$ cat src/rtl/pmem_loader_pkg.sv
// Shared constants for the program-memory loader and the pipeline processor:
// loader state encodings, processor opcodes and the nibble framing.
package pmem_loader_pkg;

  // Loader FSM state encodings (3-bit, legacy-compatible constants)
  localparam logic [2:0] ST_IDLE    = 3'd0;
  localparam logic [2:0] ST_NIB_HI  = 3'd1;
  localparam logic [2:0] ST_NIB_MID = 3'd2;
  localparam logic [2:0] ST_NIB_LO  = 3'd3;
  localparam logic [2:0] ST_COMMIT  = 3'd4;
  localparam logic [2:0] ST_DONE    = 3'd5;
  localparam logic [2:0] ST_RUN     = 3'd6;

  // Processor opcodes (instruction bits [8:6])
  localparam logic [2:0] OP_NOP   = 3'b000;
  localparam logic [2:0] OP_ADD   = 3'b001;
  localparam logic [2:0] OP_LOAD  = 3'b010;
  localparam logic [2:0] OP_STORE = 3'b011;
  localparam logic [2:0] OP_LOADC = 3'b100;

  // A 9-bit instruction is entered as hi (bit 8 only), mid, lo nibbles
  localparam int NIBBLES_PER_WORD = 3;

  // The first nibble carries only bit 8; any higher bit set is a framing error
  function automatic logic hi_nibble_ok(input logic [3:0] nib);
    return (nib[3:1] == 3'b000);
  endfunction

endpackage

$ cat src/rtl/pmem_array.sv
// Program memory storage: 2**AW x IW words, synchronous write, synchronous
// clear to the no-op encoding, asynchronous (combinational) read.
module pmem_array
  import pmem_loader_pkg::*;
#(
  parameter int AW = 4,
  parameter int IW = 9
) (
  input  logic          clk,
  input  logic          i_clr,
  input  logic          i_we,
  input  logic [AW-1:0] i_wr_addr,
  input  logic [IW-1:0] i_wr_data,
  input  logic [AW-1:0] i_rd_addr,
  output logic [IW-1:0] o_rd_data
);

  localparam int DEPTH = 2 ** AW;

  logic [IW-1:0] r_mem [DEPTH];

  // Clear every word to a no-op, otherwise commit one word when enabled.
  // NOTE: this memory is cleared by a loop inside the clocked block, so it
  // maps to registers rather than a RAM macro; that is intended here because
  // a freshly reset processor must fetch no-ops from every address.
  always_ff @(posedge clk) begin
    if (i_clr) begin
      for (int i = 0; i < DEPTH; i++) begin
        r_mem[i] <= {OP_NOP, {(IW - 3){1'b0}}};
      end
    end else if (i_we) begin
      r_mem[i_wr_addr] <= i_wr_data;
    end
  end

  // Fetch port: visible in every state, including mid-load
  assign o_rd_data = r_mem[i_rd_addr];

endmodule

$ cat src/rtl/pmem_loader.sv
// Loader for the processor's program memory. Assembles 9-bit instructions
// from three nibble entries, commits them to consecutive addresses starting
// at 0, and keeps the processor in reset until a run command is given.
// The fixed three-nibble framing only works for IW == 9.
module pmem_loader
  import pmem_loader_pkg::*;
#(
  parameter int AW = 4,
  parameter int IW = 9
) (
  input  logic          clk,
  input  logic          rst,
  input  logic [3:0]    nib_in,
  input  logic          nib_valid,
  input  logic          start_load,
  input  logic          end_load,
  input  logic          run,
  input  logic [AW-1:0] rd_addr,
  output logic [IW-1:0] instr,
  output logic          cpu_hold,
  output logic          load_done,
  output logic          err,
  output logic [AW:0]   wr_count
);

  localparam logic [AW:0] LP_COUNT_MAX = {1'b1, {AW{1'b0}}};

  logic [2:0]    r_state;
  logic [AW-1:0] r_wr_ptr;
  logic [AW:0]   r_wr_count;
  logic          r_err;
  logic [IW-1:0] r_word;

  logic [2:0]    w_state_nxt;
  logic          w_err_set;
  logic          w_lat_hi;
  logic          w_lat_mid;
  logic          w_lat_lo;
  logic          w_commit;
  logic          w_clr;

  // Next-state and nibble-latch decode; start_load outranks everything.
  // NOTE: every signal gets a default before the case so that no path
  // leaves it unassigned, which would otherwise infer a latch.
  always_comb begin
    w_state_nxt = r_state;
    w_err_set   = 1'b0;
    w_lat_hi    = 1'b0;
    w_lat_mid   = 1'b0;
    w_lat_lo    = 1'b0;
    if (start_load) begin
      w_state_nxt = ST_NIB_HI;
    end else begin
      case (r_state)
        ST_NIB_HI: begin
          if (end_load) begin
            w_state_nxt = ST_DONE;
          end else if (nib_valid) begin
            if (hi_nibble_ok(nib_in)) begin
              w_lat_hi    = 1'b1;
              w_state_nxt = ST_NIB_MID;
            end else begin
              w_err_set = 1'b1;
            end
          end
        end
        ST_NIB_MID: begin
          if (end_load) begin
            w_state_nxt = ST_DONE;
          end else if (nib_valid) begin
            w_lat_mid   = 1'b1;
            w_state_nxt = ST_NIB_LO;
          end
        end
        ST_NIB_LO: begin
          if (end_load) begin
            w_state_nxt = ST_DONE;
          end else if (nib_valid) begin
            w_lat_lo    = 1'b1;
            w_state_nxt = ST_COMMIT;
          end
        end
        ST_COMMIT: begin
          // The commit always completes; a last-address write or an early
          // end_load both finish the load. A nibble here has nowhere to go.
          w_state_nxt = (end_load || (r_wr_ptr == '1)) ? ST_DONE : ST_NIB_HI;
          w_err_set   = nib_valid;
        end
        ST_DONE: begin
          if (run) begin
            w_state_nxt = ST_RUN;
          end
        end
        ST_IDLE, ST_RUN: begin
        end
        default: w_state_nxt = ST_IDLE;
      endcase
    end
  end

  // State, counters, error flag and word assembly register.
  // NOTE: clocked state uses non-blocking assignments so all registers
  // update together from the values sampled at the same edge.
  always_ff @(posedge clk) begin
    if (!rst) begin
      r_state    <= ST_IDLE;
      r_wr_ptr   <= '0;
      r_wr_count <= '0;
      r_err      <= 1'b0;
      r_word     <= '0;
    end else begin
      r_state <= w_state_nxt;
      if (start_load) begin
        r_wr_ptr   <= '0;
        r_wr_count <= '0;
        r_err      <= 1'b0;
      end else begin
        if (w_err_set) begin
          r_err <= 1'b1;
        end
        if (w_commit) begin
          r_wr_ptr <= r_wr_ptr + 1'b1;
          if (r_wr_count != LP_COUNT_MAX) begin
            r_wr_count <= r_wr_count + 1'b1;
          end
        end
      end
      if (w_lat_hi) begin
        r_word[IW-1] <= nib_in[0];
      end
      if (w_lat_mid) begin
        r_word[7:4] <= nib_in;
      end
      if (w_lat_lo) begin
        r_word[3:0] <= nib_in;
      end
    end
  end

  // A fully assembled word is written even if start_load arrives in COMMIT
  assign w_commit = (r_state == ST_COMMIT);
  assign w_clr    = ~rst;

  pmem_array #(
    .AW (AW),
    .IW (IW)
  ) u_array (
    .clk       (clk),
    .i_clr     (w_clr),
    .i_we      (w_commit),
    .i_wr_addr (r_wr_ptr),
    .i_wr_data (r_word),
    .i_rd_addr (rd_addr),
    .o_rd_data (instr)
  );

  assign cpu_hold  = (r_state != ST_RUN);
  assign load_done = (r_state == ST_DONE) || (r_state == ST_RUN);
  assign err       = r_err;
  assign wr_count  = r_wr_count;

endmodule

$ cat config.mk
export PLATFORM = asap7
export DESIGN_NAME = pmem_loader
export DESIGN_NICKNAME = d
export VERILOG_FILES = /design/src/rtl/pmem_loader_pkg.sv /design/src/rtl/pmem_array.sv /design/src/rtl/pmem_loader.sv
export SDC_FILE = /design/constraint.sdc
export NUM_CORES = 1
export LEC_CHECK = 0
export BUFFER_PORTS_ARGS = -buffer_cell BUFx2_ASAP7_75t_R
export CAP_MARGIN = 20
export CORE_AREA = 2.5 2.5 25.1 25.3
export CORNER = TC
export DETAILED_ROUTE_END_ITERATION = 10
export DIE_AREA = 0 0 27.6 27.8
export GPL_TIMING_DRIVEN = 0
export PLACE_DENSITY = 0.51
export SLEW_MARGIN = 20
export SYNTH_ARGS = -nofsm -noshare
export SYNTH_HDL_FRONTEND = slang
export SYNTH_HIERARCHICAL = 1
export SYNTH_MINIMUM_KEEP_SIZE = 0
export SYNTH_SLANG_ARGS = --single-unit
$ cat constraint.sdc
# times in ps, capacitances in fF
create_clock -name clk -period 310 [get_ports clk]
set_input_delay 31 -clock clk [delete_from_list [all_inputs] [get_ports clk]]
set_output_delay 31 -clock clk [all_outputs]
set_load 5 [all_outputs]
==> results.yml, run 1 <==
synth:
  syn_area_um2: 126
  syn_nets: 1002
  syn_avg_cell_area_um2: 0.128
  synth-async-reset-ratio: 0
  synth_seq_area_share: 0.384
  yosysMostFrequentCell: "DFFHQNx1"
  synth_area_leaders: "DFFHQNx1, OA211x2, NAND2x1"
  yosysTopAreaCell: "DFFHQNx1"
  ys.flop_type: "DFFHQNx1"
  ys_top_cells_by_count: "DFFHQNx1, INVx1, OA211x2, NAND2x1, AO21x1"
  ys_seq_elements: 166
  ys_warn_count: 33
  synth.distinct_cells: 37
  synth_top_area_share: 0.384
  synth_cells: 988
sta:
  maxSlewViolCount: 0
  hold_viol_final: 0
  post-route-min-period_ps: 308
  clock.fmax_mhz: 3250
  rsz0062_at_grt: "yes"
  hold_ws_ps: 3.96
  max_slew.worst_pin.slew_ps: 106
  timing.final.crit_share: 0.993
  setup_viol: 0
  slew_headroom: 0.669
  tns_ps: 0
  setup_slack_ps: 2.15
  skew_ps: 7.70
power_and_ir_drop:
  p_sw_frac: 0.221
  p_switching_uw: 358
  p_int_mw: 1.26
  power.density_nw_per_um2: 10900
  combPwrFrac: 0.091
  ir_drop_mv: 3.97
  pwr-share-clk: 0.511
  seqPwrFrac: 0.398
  p_leak_nw: 159
setup_path:
  cp.arrival_ps: 277
  criticalPathCategory: "reg -> out"
  end_kind: "primary output"
  crit_path_cell_trace: "NAND2x1 -> OA211x2 -> OA33x2 -> AND2x4 -> BUFx6f"
  crit_fanout: 2
  slowest_stage: "DFFHQNx1"
  cp_top_family: "compound AO/OA/AOI/OAI gates"
  start_kind: "register"
  max_stage_delay_ps: 59
  required_ps: 279
  crit_buf_inv: 1
drt:
  postRouteAntennaNets: 0
  wl_per_cell_um: 2.72
  routed_wirelength_um: 3480
  via_count: 9625
  viasPerCell: 7.52
  drc: 0
  first_pass_iters: 4
  drt-initial-drc-count: 280
clock_network:
  tritoncts: "done"
  path_clk_slew_ps: 14
  clk_path_buf_depth: 2
  cts-root-buf: "BUFx8"
  clock_latency_ps: 81
  cts_buffers: 17
  cts-htree-levels: 4
  clock-sinks: 166
die:
  initial_utilization: 0.250
  chipWidth_um: 27.6
  die_area_um2: 767
  rows: 83
  io_pins: 31
  die_h_um: 27.8
  design.core.area_um2: 505
global_routing:
  grt_pass1_wl_um: 4960
  grt_max_degree: 17
  grt_pass1_vias: 8043
  gr-total-overflow: 0
  grt_usage: 0.0535
cells_and_area:
  design_area_um2: 149
  diodes: 0
  drive_gt1_frac: 0.385
  nets: 1116
  area_growth_pct: 17.9
  finalNonFillerCells: 1280
place:
  place_congestion: 0.583
  hpwl_um: 2480
  placed_area_um2: 133
  dp_slack_ps: -34.6
  port_buffers: 28
  placed_cells: 1182
outcome:
  status: "completed"
min_path:
  min_path_type: "in -> reg"
run:
  drv_cap: 0
[repair_timing]
action	CTS	global route
setup endpoints to repair	136	45
pin swaps	22	33
setup buffers	33	23
endpoints found under the hold margin	13	0
resized for setup	36	3
cloned	0	3
hold buffers	9	0
[kinds of logic after synthesis]
logic type                count (synthesis)  share of synthesized area
AOI/OAI and AO/OA                       330                      0.281
xor gates and xnor gates                  5                    0.00659
buffers and inverters                   199                      0.111
DFF                                     166                      0.384
and+or+nand+nor                         288                      0.217
[through the flow]
stage / utilization / power (mW)
after floorplan: - / 0.763
after global placement: 0.264 / 0.792
after detailed placement: 0.264 / 0.792
after CTS: 0.290 / 1.62
after global routing: 0.295 / 1.65
final: 0.295 / 1.62
[worst register-to-register path, stage by stage (launching register included)]
cell and delay (ps):
DFFHQNx1 53, BUFx6f 21, INVx5 7, OR3x2 38, INVx4 17, INVx4 14
OR4x2 55, BUFx6f 33, OA211x2 34, AO21x1 23
[area by class of cell]
class | count | area [um^2]
Timing Repair Buffer | 95 | 8.85
Buffer | 91 | 9.16
Sequential cell | 166 | 48.4
Tap cell | 166 | 4.84
Clock buffer | 30 | 8.14
Inverter | 107 | 4.87
Fill cell | 2314 | 356
Multi-Input combinational cell | 624 | 64.4
Clock inverter | 1 | 0.0729
[power groups by stage]
stage / Clock [mW] / Combinational (mW) / Sequential, mW
6_report: 0.828 / 0.147 / 0.645
4_1_cts: 0.833 / 0.143 / 0.645
2_1_floorplan: 0 / 0.100 / 0.663
3_3_place_gp: 0 / 0.129 / 0.663
5_1_grt: 0.855 / 0.152 / 0.644
3_5_place_dp: 0 / 0.129 / 0.663
[sequential cells by signal (all words and copies together), names as in the netlist]
name / flops
u_array/r_mem: 144
r_word: 9
wr_count: 5
r_wr_ptr: 4
r_state: 3
err: 1
[final timing paths]
check	end	cells past startpoint	from	slack (ps)
max	instr[3]	5	u_array/r_mem[7][3]	2
min	err	4	nib_valid	4
max reg2reg	u_array/r_mem[4][1]	9	r_state[0]	5
min reg2reg	err	1	err	53
[per-layer routing]
metal	routed length, um	vias to the layer above	global-route usage
M7	0	-	0
M6	0	0	0
M5	40	0	0.00903
M4	307	34	0.0190
M3	1610	518	0.101
M2	1520	5443	0.132
M1	-	3630	-
[cell usage in the layout, fill, tap and decap left out, drive strengths merged]
cell	instances
NAND2	98
OA211	101
OR4	4
OA33	18
AND3	61
AOI211	1
AND5	2
AO21	95
OR5	10
INV	108
NOR2	60
NOR3	19
AND4	4
OR3	9
OA21	56
AND2	17
XNOR2	5
OAI21	56
OR2	4
DFFHQN	166
AOI21	2
NAND3	1
AOI22	1
BUF	216
(Power assumes the default switching activity.)
==> run 2, diff against run 1 <==
--- a/config.mk
+++ b/config.mk
@@ -5,14 +5,15 @@
 export SDC_FILE = /design/constraint.sdc
 export NUM_CORES = 1
 export LEC_CHECK = 0
+export ABC_CLOCK_PERIOD_IN_PS = 280
 export BUFFER_PORTS_ARGS = -buffer_cell BUFx2_ASAP7_75t_R
 export CAP_MARGIN = 20
-export CORE_AREA = 2.5 2.5 25.1 25.3
+export CORE_AREA = 2.5 2.5 23.2 23.4
 export CORNER = TC
 export DETAILED_ROUTE_END_ITERATION = 10
-export DIE_AREA = 0 0 27.6 27.8
+export DIE_AREA = 0 0 25.7 25.9
 export GPL_TIMING_DRIVEN = 0
-export PLACE_DENSITY = 0.51
+export PLACE_DENSITY = 0.57
 export SLEW_MARGIN = 20
 export SYNTH_ARGS = -nofsm -noshare
 export SYNTH_HDL_FRONTEND = slang
==> constraint.sdc (replaced) <==
# times in ps, capacitances in fF
create_clock -name clk -period 280 [get_ports clk]
set_input_delay 28 -clock clk [delete_from_list [all_inputs] [get_ports clk]]
set_output_delay 28 -clock clk [all_outputs]
set_load 5 [all_outputs]
==> results.yml, run 2 (same netlist as run 1, synthesis figures left out) <==
outcome:
  status: "finished with violations"
  violations: "setup timing"
drt:
  routed_wirelength_um: 3470
  postRouteAntennaNets: 0
  drt-initial-drc-count: 244
  drc: 0
  via_count: 9773
  wl_per_cell_um: 2.65
  viasPerCell: 7.47
  first_pass_iters: 4
cells_and_area:
  largest_reg_flops: 144
  diodes: 0
  layout_common_cells: "DFFHQNx1, INVx1, OA211x2, AO21x1, NAND2x1"
  finalNonFillerCells: 1309
  nets: 1159
  final_common_cell: "DFFHQNx1"
  area_growth_pct: 22.2
  top_register: "u_array/r_mem"
  drive_gt1_frac: 0.417
  design_area_um2: 154
place:
  placed_cells: 1168
  hpwl_um: 2380
  placed_area_um2: 134
  port_buffers: 28
  place_congestion: 0.578
global_routing:
  grt_pass1_wl_um: 5010
  grt_pass1_vias: 8546
  gr-total-overflow: 0
  grt_usage: 0.0604
  grt_max_degree: 17
setup_path:
  cp.arrival_ps: 283
  rrSetupSlack_ps: -28
  criticalPathCategory: "reg -> out"
  crit_fanout: 2
  end_kind: "primary output"
  required_ps: 252
  start_kind: "register"
clock_network:
  clock_latency_ps: 87
  clock-sinks: 166
  path_clk_slew_ps: 17
  clk_path_buf_depth: 2
  tritoncts: "done"
  cts_buffers: 17
  cts-htree-levels: 4
  cts-root-buf: "BUFx4"
die:
  die_area_um2: 666
  chipWidth_um: 25.7
  rows: 76
  die_h_um: 25.9
  initial_utilization: 0.298
  io_pins: 31
  design.core.area_um2: 423
sta:
  rsz0062_at_grt: "yes"
  timing.final.crit_share: 1.11
  hold_ws_ps: 4.77
  tns_ps: -1782
  hold_viol_final: 0
  maxSlewViolCount: 0
  slew_headroom: 0.611
  clock.fmax_mhz: 3220
  skew_ps: 5.80
  max_slew.worst_pin.slew_ps: 125
  setup_slack_ps: -30.9
  setup_viol: 148
  post-route-min-period_ps: 311
power_and_ir_drop:
  p_leak_nw: 174
  finalPower_mw: 1.55
  power.density_nw_per_um2: 10100
  ir_drop_mv: 4.06
run:
  drv_cap: 0
min_path:
  min_path_type: "in -> reg"
-- run 2: cell types whose count changed in the layout (fill, tap and decap cells not counted), sizes merged --
cell	before	now
CKINVDC	0	1
NOR2	60	61
INV	108	113
NAND2	98	103
BUF	216	247
-- run 2: worst paths after layout --
| check | start | endpoint | depth (start not counted) |
|---|---|---|---|
| worst max-delay path | u_array/r_mem[15][0] | instr[0] | 5 |
| worst min-delay path | rst | err | 5 |
| worst max register to register | r_state[0] | u_array/r_mem[8][0] | 9 |
| worst min register to register | err | err | 1 |
-- run 2: layer usage --
layer | part of all wire | vias to the layer above | routed length, um | track usage
M7 | 0 | - | 0 | 0
M6 | 0 | 0 | 0 | 0
M5 | 0.0084 | 0 | 29 | 0.00893
M4 | 0.096 | 41 | 333 | 0.0169
M3 | 0.48 | 537 | 1650 | 0.118
M2 | 0.42 | 5473 | 1460 | 0.148
M1 | - | 3722 | - | -
-- run 2: per-stage QoR --
step | utilization | setup WS, ps
final | 0.364 | -30.9
after floorplan | - | -23.3
after global placement | 0.315 | -60.1
after detailed placement | 0.315 | -60.4
after CTS | 0.357 | -32.7
after global routing | 0.364 | -40.8
-- run 2: area by class of cell --
cell class,count,area (um^2)
Clock inverter,7,0.816
Tap cell,152,4.43
Multi-Input combinational cell,630,66.1
Buffer,91,10.2
Sequential cell,166,48.4
Fill cell,2029,269
Inverter,107,4.87
Clock buffer,24,5.10
Timing Repair Buffer,132,14.3
-- run 2: report_power, final --
part | switching (mW) | leakage, nW | internal, mW | total [mW]
logic | 0.0897 | 129 | 0.0775 | 0.167
registers | 0.00217 | 36.3 | 0.707 | 0.709
clock network | 0.287 | 8.36 | 0.391 | 0.679
-- run 2: timing repair --
| item | in CTS | in global routing |
|---|---|---|
| hold buffers | 15 | 0 |
| gates resized for setup | 79 | 23 |
| endpoints found under the hold margin | 13 | 0 |
| gates cloned | 11 | 7 |
| setup endpoints to repair | 154 | 153 |
| setup buffers | 62 | 16 |
| pin swaps | 51 | 22 |
-- run 2: critical path, stage by stage, from the launching register on --
cell and delay [ps]:
DFFHQNx1 57, NAND2x1 11, OA211x2 42, OA33x2 44, AND2x4 22, BUFx6f 19
==> run 3, diff against run 2 <==
--- a/config.mk
+++ b/config.mk
@@ -5,15 +5,16 @@
 export SDC_FILE = /design/constraint.sdc
 export NUM_CORES = 1
 export LEC_CHECK = 0
+export ABC_AREA = 1
 export ABC_CLOCK_PERIOD_IN_PS = 280
 export BUFFER_PORTS_ARGS = -buffer_cell BUFx2_ASAP7_75t_R
 export CAP_MARGIN = 20
-export CORE_AREA = 2.5 2.5 23.2 23.4
+export CORE_AREA = 2.5 2.5 18.1 18.3
 export CORNER = TC
 export DETAILED_ROUTE_END_ITERATION = 10
-export DIE_AREA = 0 0 25.7 25.9
+export DIE_AREA = 0 0 20.6 20.8
 export GPL_TIMING_DRIVEN = 0
-export PLACE_DENSITY = 0.57
+export PLACE_DENSITY = 0.86
 export SLEW_MARGIN = 20
 export SYNTH_ARGS = -nofsm -noshare
 export SYNTH_HDL_FRONTEND = slang
==> results.yml, run 3 <==
outcome:
  status: "finished with violations"
  violations: "setup timing"
setup_path:
  rrSetupSlack_ps: -8
  required_ps: 358
  end_kind: "register"
  reg2regPathDepth: 10
  slowest_stage: "DFFHQNx2"
  max_stage_delay_ps: 63
  crit_fanout: 7
  cp_top_family: "simple AND/OR/NAND/NOR gates"
  start_kind: "register"
  criticalPathCategory: "reg -> reg"
  crit_path_cell_trace: "BUFx6f -> INVx4 -> NAND2x2 -> NOR2x2 -> NAND2x2 -> BUFx6f -> OR3x2 -> OAI21x1 -> BUFx3 -> OAI21x1"
  cp.arrival_ps: 366
  crit_buf_inv: 4
  r2r-start: "r_state[2]"
  reg2reg_to: "u_array/r_mem[5][8]"
min_path:
  min_from: "end_load"
  min_path_type: "in -> reg"
  holdPathEnd: "r_state[1]"
  hold_path_depth: 5
synth:
  ys_warn_count: 33
  ys_top_cells_by_count: "OAI21x1, DFFHQNx1, AOI21x1, NAND2x1"
  syn_avg_cell_area_um2: 0.137
  yosys.area_share.adder: 0
  synth_compound_area_frac: 0.309
  syn_nets: 983
  synth_comb_area_leader: "compound AO/OA/AOI/OAI gates"
  synth_cells: 969
  synth_simple_gate_area_frac: 0.258
  synth.distinct_cells: 33
  synth_area_leaders: "DFFHQNx1, OAI21x1, AOI21x1"
  ys_seq_elements: 166
  ys.flop_type: "DFFHQNx1"
  yosysMostFrequentCell: "OAI21x1"
  yosysTopAreaCell: "DFFHQNx1"
  synth_top_area_share: 0.364
  synth-async-reset-ratio: 0
  syn_area_um2: 133
  synth_seq_area_share: 0.364
  synth-xor-area-share: 0
die:
  chipWidth_um: 20.6
  rows: 57
  design.core.area_um2: 239
  io_pins: 31
  initial_utilization: 0.555
  die_h_um: 20.8
  die_area_um2: 428
place:
  dp_slack_ps: -35.1
  hpwl_um: 2230
  port_buffers: 24
  placed_area_um2: 139
  place_congestion: 0.594
sta:
  setup_viol: 38
  setup_slack_ps: -8.07
  hold_viol_final: 0
  timing.final.crit_share: 1.03
  maxSlewViolCount: 0
  slew_headroom: 0.630
  tns_ps: -135
  hold_ws_ps: 2.69
  post-route-min-period_ps: 288
  max_slew.worst_pin.slew_ps: 118
  clock.fmax_mhz: 3470
  skew_ps: 5.87
  rsz0062_at_grt: "yes"
drt:
  via_count: 10100
  m2_length_um: 1060
  routed_wirelength_um: 3340
  wl_m3_um: 1720
  drt-initial-drc-count: 188
  wl_per_cell_um: 2.63
  postRouteAntennaNets: 0
  m4WireLength_um: 464
  viasPerCell: 7.98
  drc: 0
  first_pass_iters: 4
power_and_ir_drop:
  ir_drop_mv: 4.31
  p_int_mw: 1.14
  seqPwrFrac: 0.462
  power.density_nw_per_um2: 9620
  p_switching_uw: 384
  p_leak_nw: 157
  p_sw_frac: 0.251
  pwr-share-clk: 0.420
  combPwrFrac: 0.118
global_routing:
  grt_pass1_wl_um: 4890
  gr-total-overflow: 0
  grt_pass1_vias: 8861
  grt_max_degree: 17
  grt_usage: 0.0891
clock_network:
  cts_buffers: 17
  clock-sinks: 166
  cts-root-buf: "BUFx4"
  path_clk_slew_ps: 16
  cts-htree-levels: 4
  clk_path_buf_depth: 2
  tritoncts: "done"
  clock_latency_ps: 86
cells_and_area:
  largest_reg_flops: 144
  top_register: "u_array/r_mem"
  ff_latch_area_um2: 48.4
  multi_input_area_um2: 75.9
  layout_common_cells: "OAI21x1, DFFHQNx1, BUFx3, AOI21x1, NAND2x1"
  design_area_um2: 159
  area_growth_pct: 19.5
  drive_gt1_frac: 0.286
  final_common_cell: "OAI21x1"
  nets: 1158
  finish.utilization: 0.663
  fillers: 1036
  diodes: 0
run:
  drv_cap: 0
run 3: cell type report:
type,count,share of cell area
multi-input combinational,666,0.478
clock inverter,4,0.00202
tap,114,0.0209
timing repair buffer,157,0.0949
inverter,63,0.0202
clock buffer,28,0.0323
sequential,166,0.305
buffer,73,0.0463
run 3: metrics by stage:
stage / power (mW) / std cells
after floorplan: 0.856 / 969
after global placement: 0.883 / 1107
after CTS: 1.51 / 1226
after global routing: 1.55 / 1271
final: 1.53 / 1271
after detailed placement: 0.884 / 1107
run 3: power groups by stage:
| stage | clock network (mW) | registers, mW | logic, mW |
|---|---|---|---|
| global route | 0.663 | 0.704 | 0.186 |
| CTS | 0.640 | 0.706 | 0.165 |
| finish | 0.641 | 0.705 | 0.181 |
| detailed placement | 0 | 0.729 | 0.155 |
| floorplan | 0 | 0.729 | 0.127 |
| global placement | 0 | 0.729 | 0.154 |
run 3: what timing repair did:
action                                  CTS  global route
resized for setup                        26            15
pin swaps                                30            63
endpoints found under the setup margin  154           155
setup buffers                            68            42
gates cloned                              3             3
hold endpoints to repair                 16             1
hold buffers                             16             1
run 3: cell families (layout without fill, tap and decap cells):
kind of cell    count (synthesis)  count (layout)
compound gates                359             359
flops                         166             166
simple gates                  307             307
buf+inv                       137             325
run 3: worst min-delay path, stage by stage:
cell,delay (ps)
BUFx2,13
BUFx2,27
OAI21x1,12
NAND2x1,13
AOI21x1,9
run 3: how the worst max path moves through the flow:
stage,start,end,slack [ps],cells after the start
2_1_floorplan,r_state[2],u_array/r_mem[5][4],-4,10
3_3_place_gp,r_state[2],u_array/r_mem[9][5],-32,8
3_5_place_dp,r_state[2],u_array/r_mem[9][3],-35,8
4_1_cts,u_array/r_mem[15][5],instr[5],-9,6
5_1_grt,u_array/r_mem[8][2],instr[2],-20,6
6_report,r_state[2],u_array/r_mem[5][8],-8,10
run 3: per-layer routing:
metal / track usage / part of all wire / vias to the layer above
M7: 0 / 0 / -
M6: 0 / 0 / 0
M5: 0.0185 / 0.027 / 0
M4: 0.0299 / 0.14 / 76
M3: 0.192 / 0.52 / 772
M2: 0.188 / 0.32 / 5564
M1: - / - / 3730
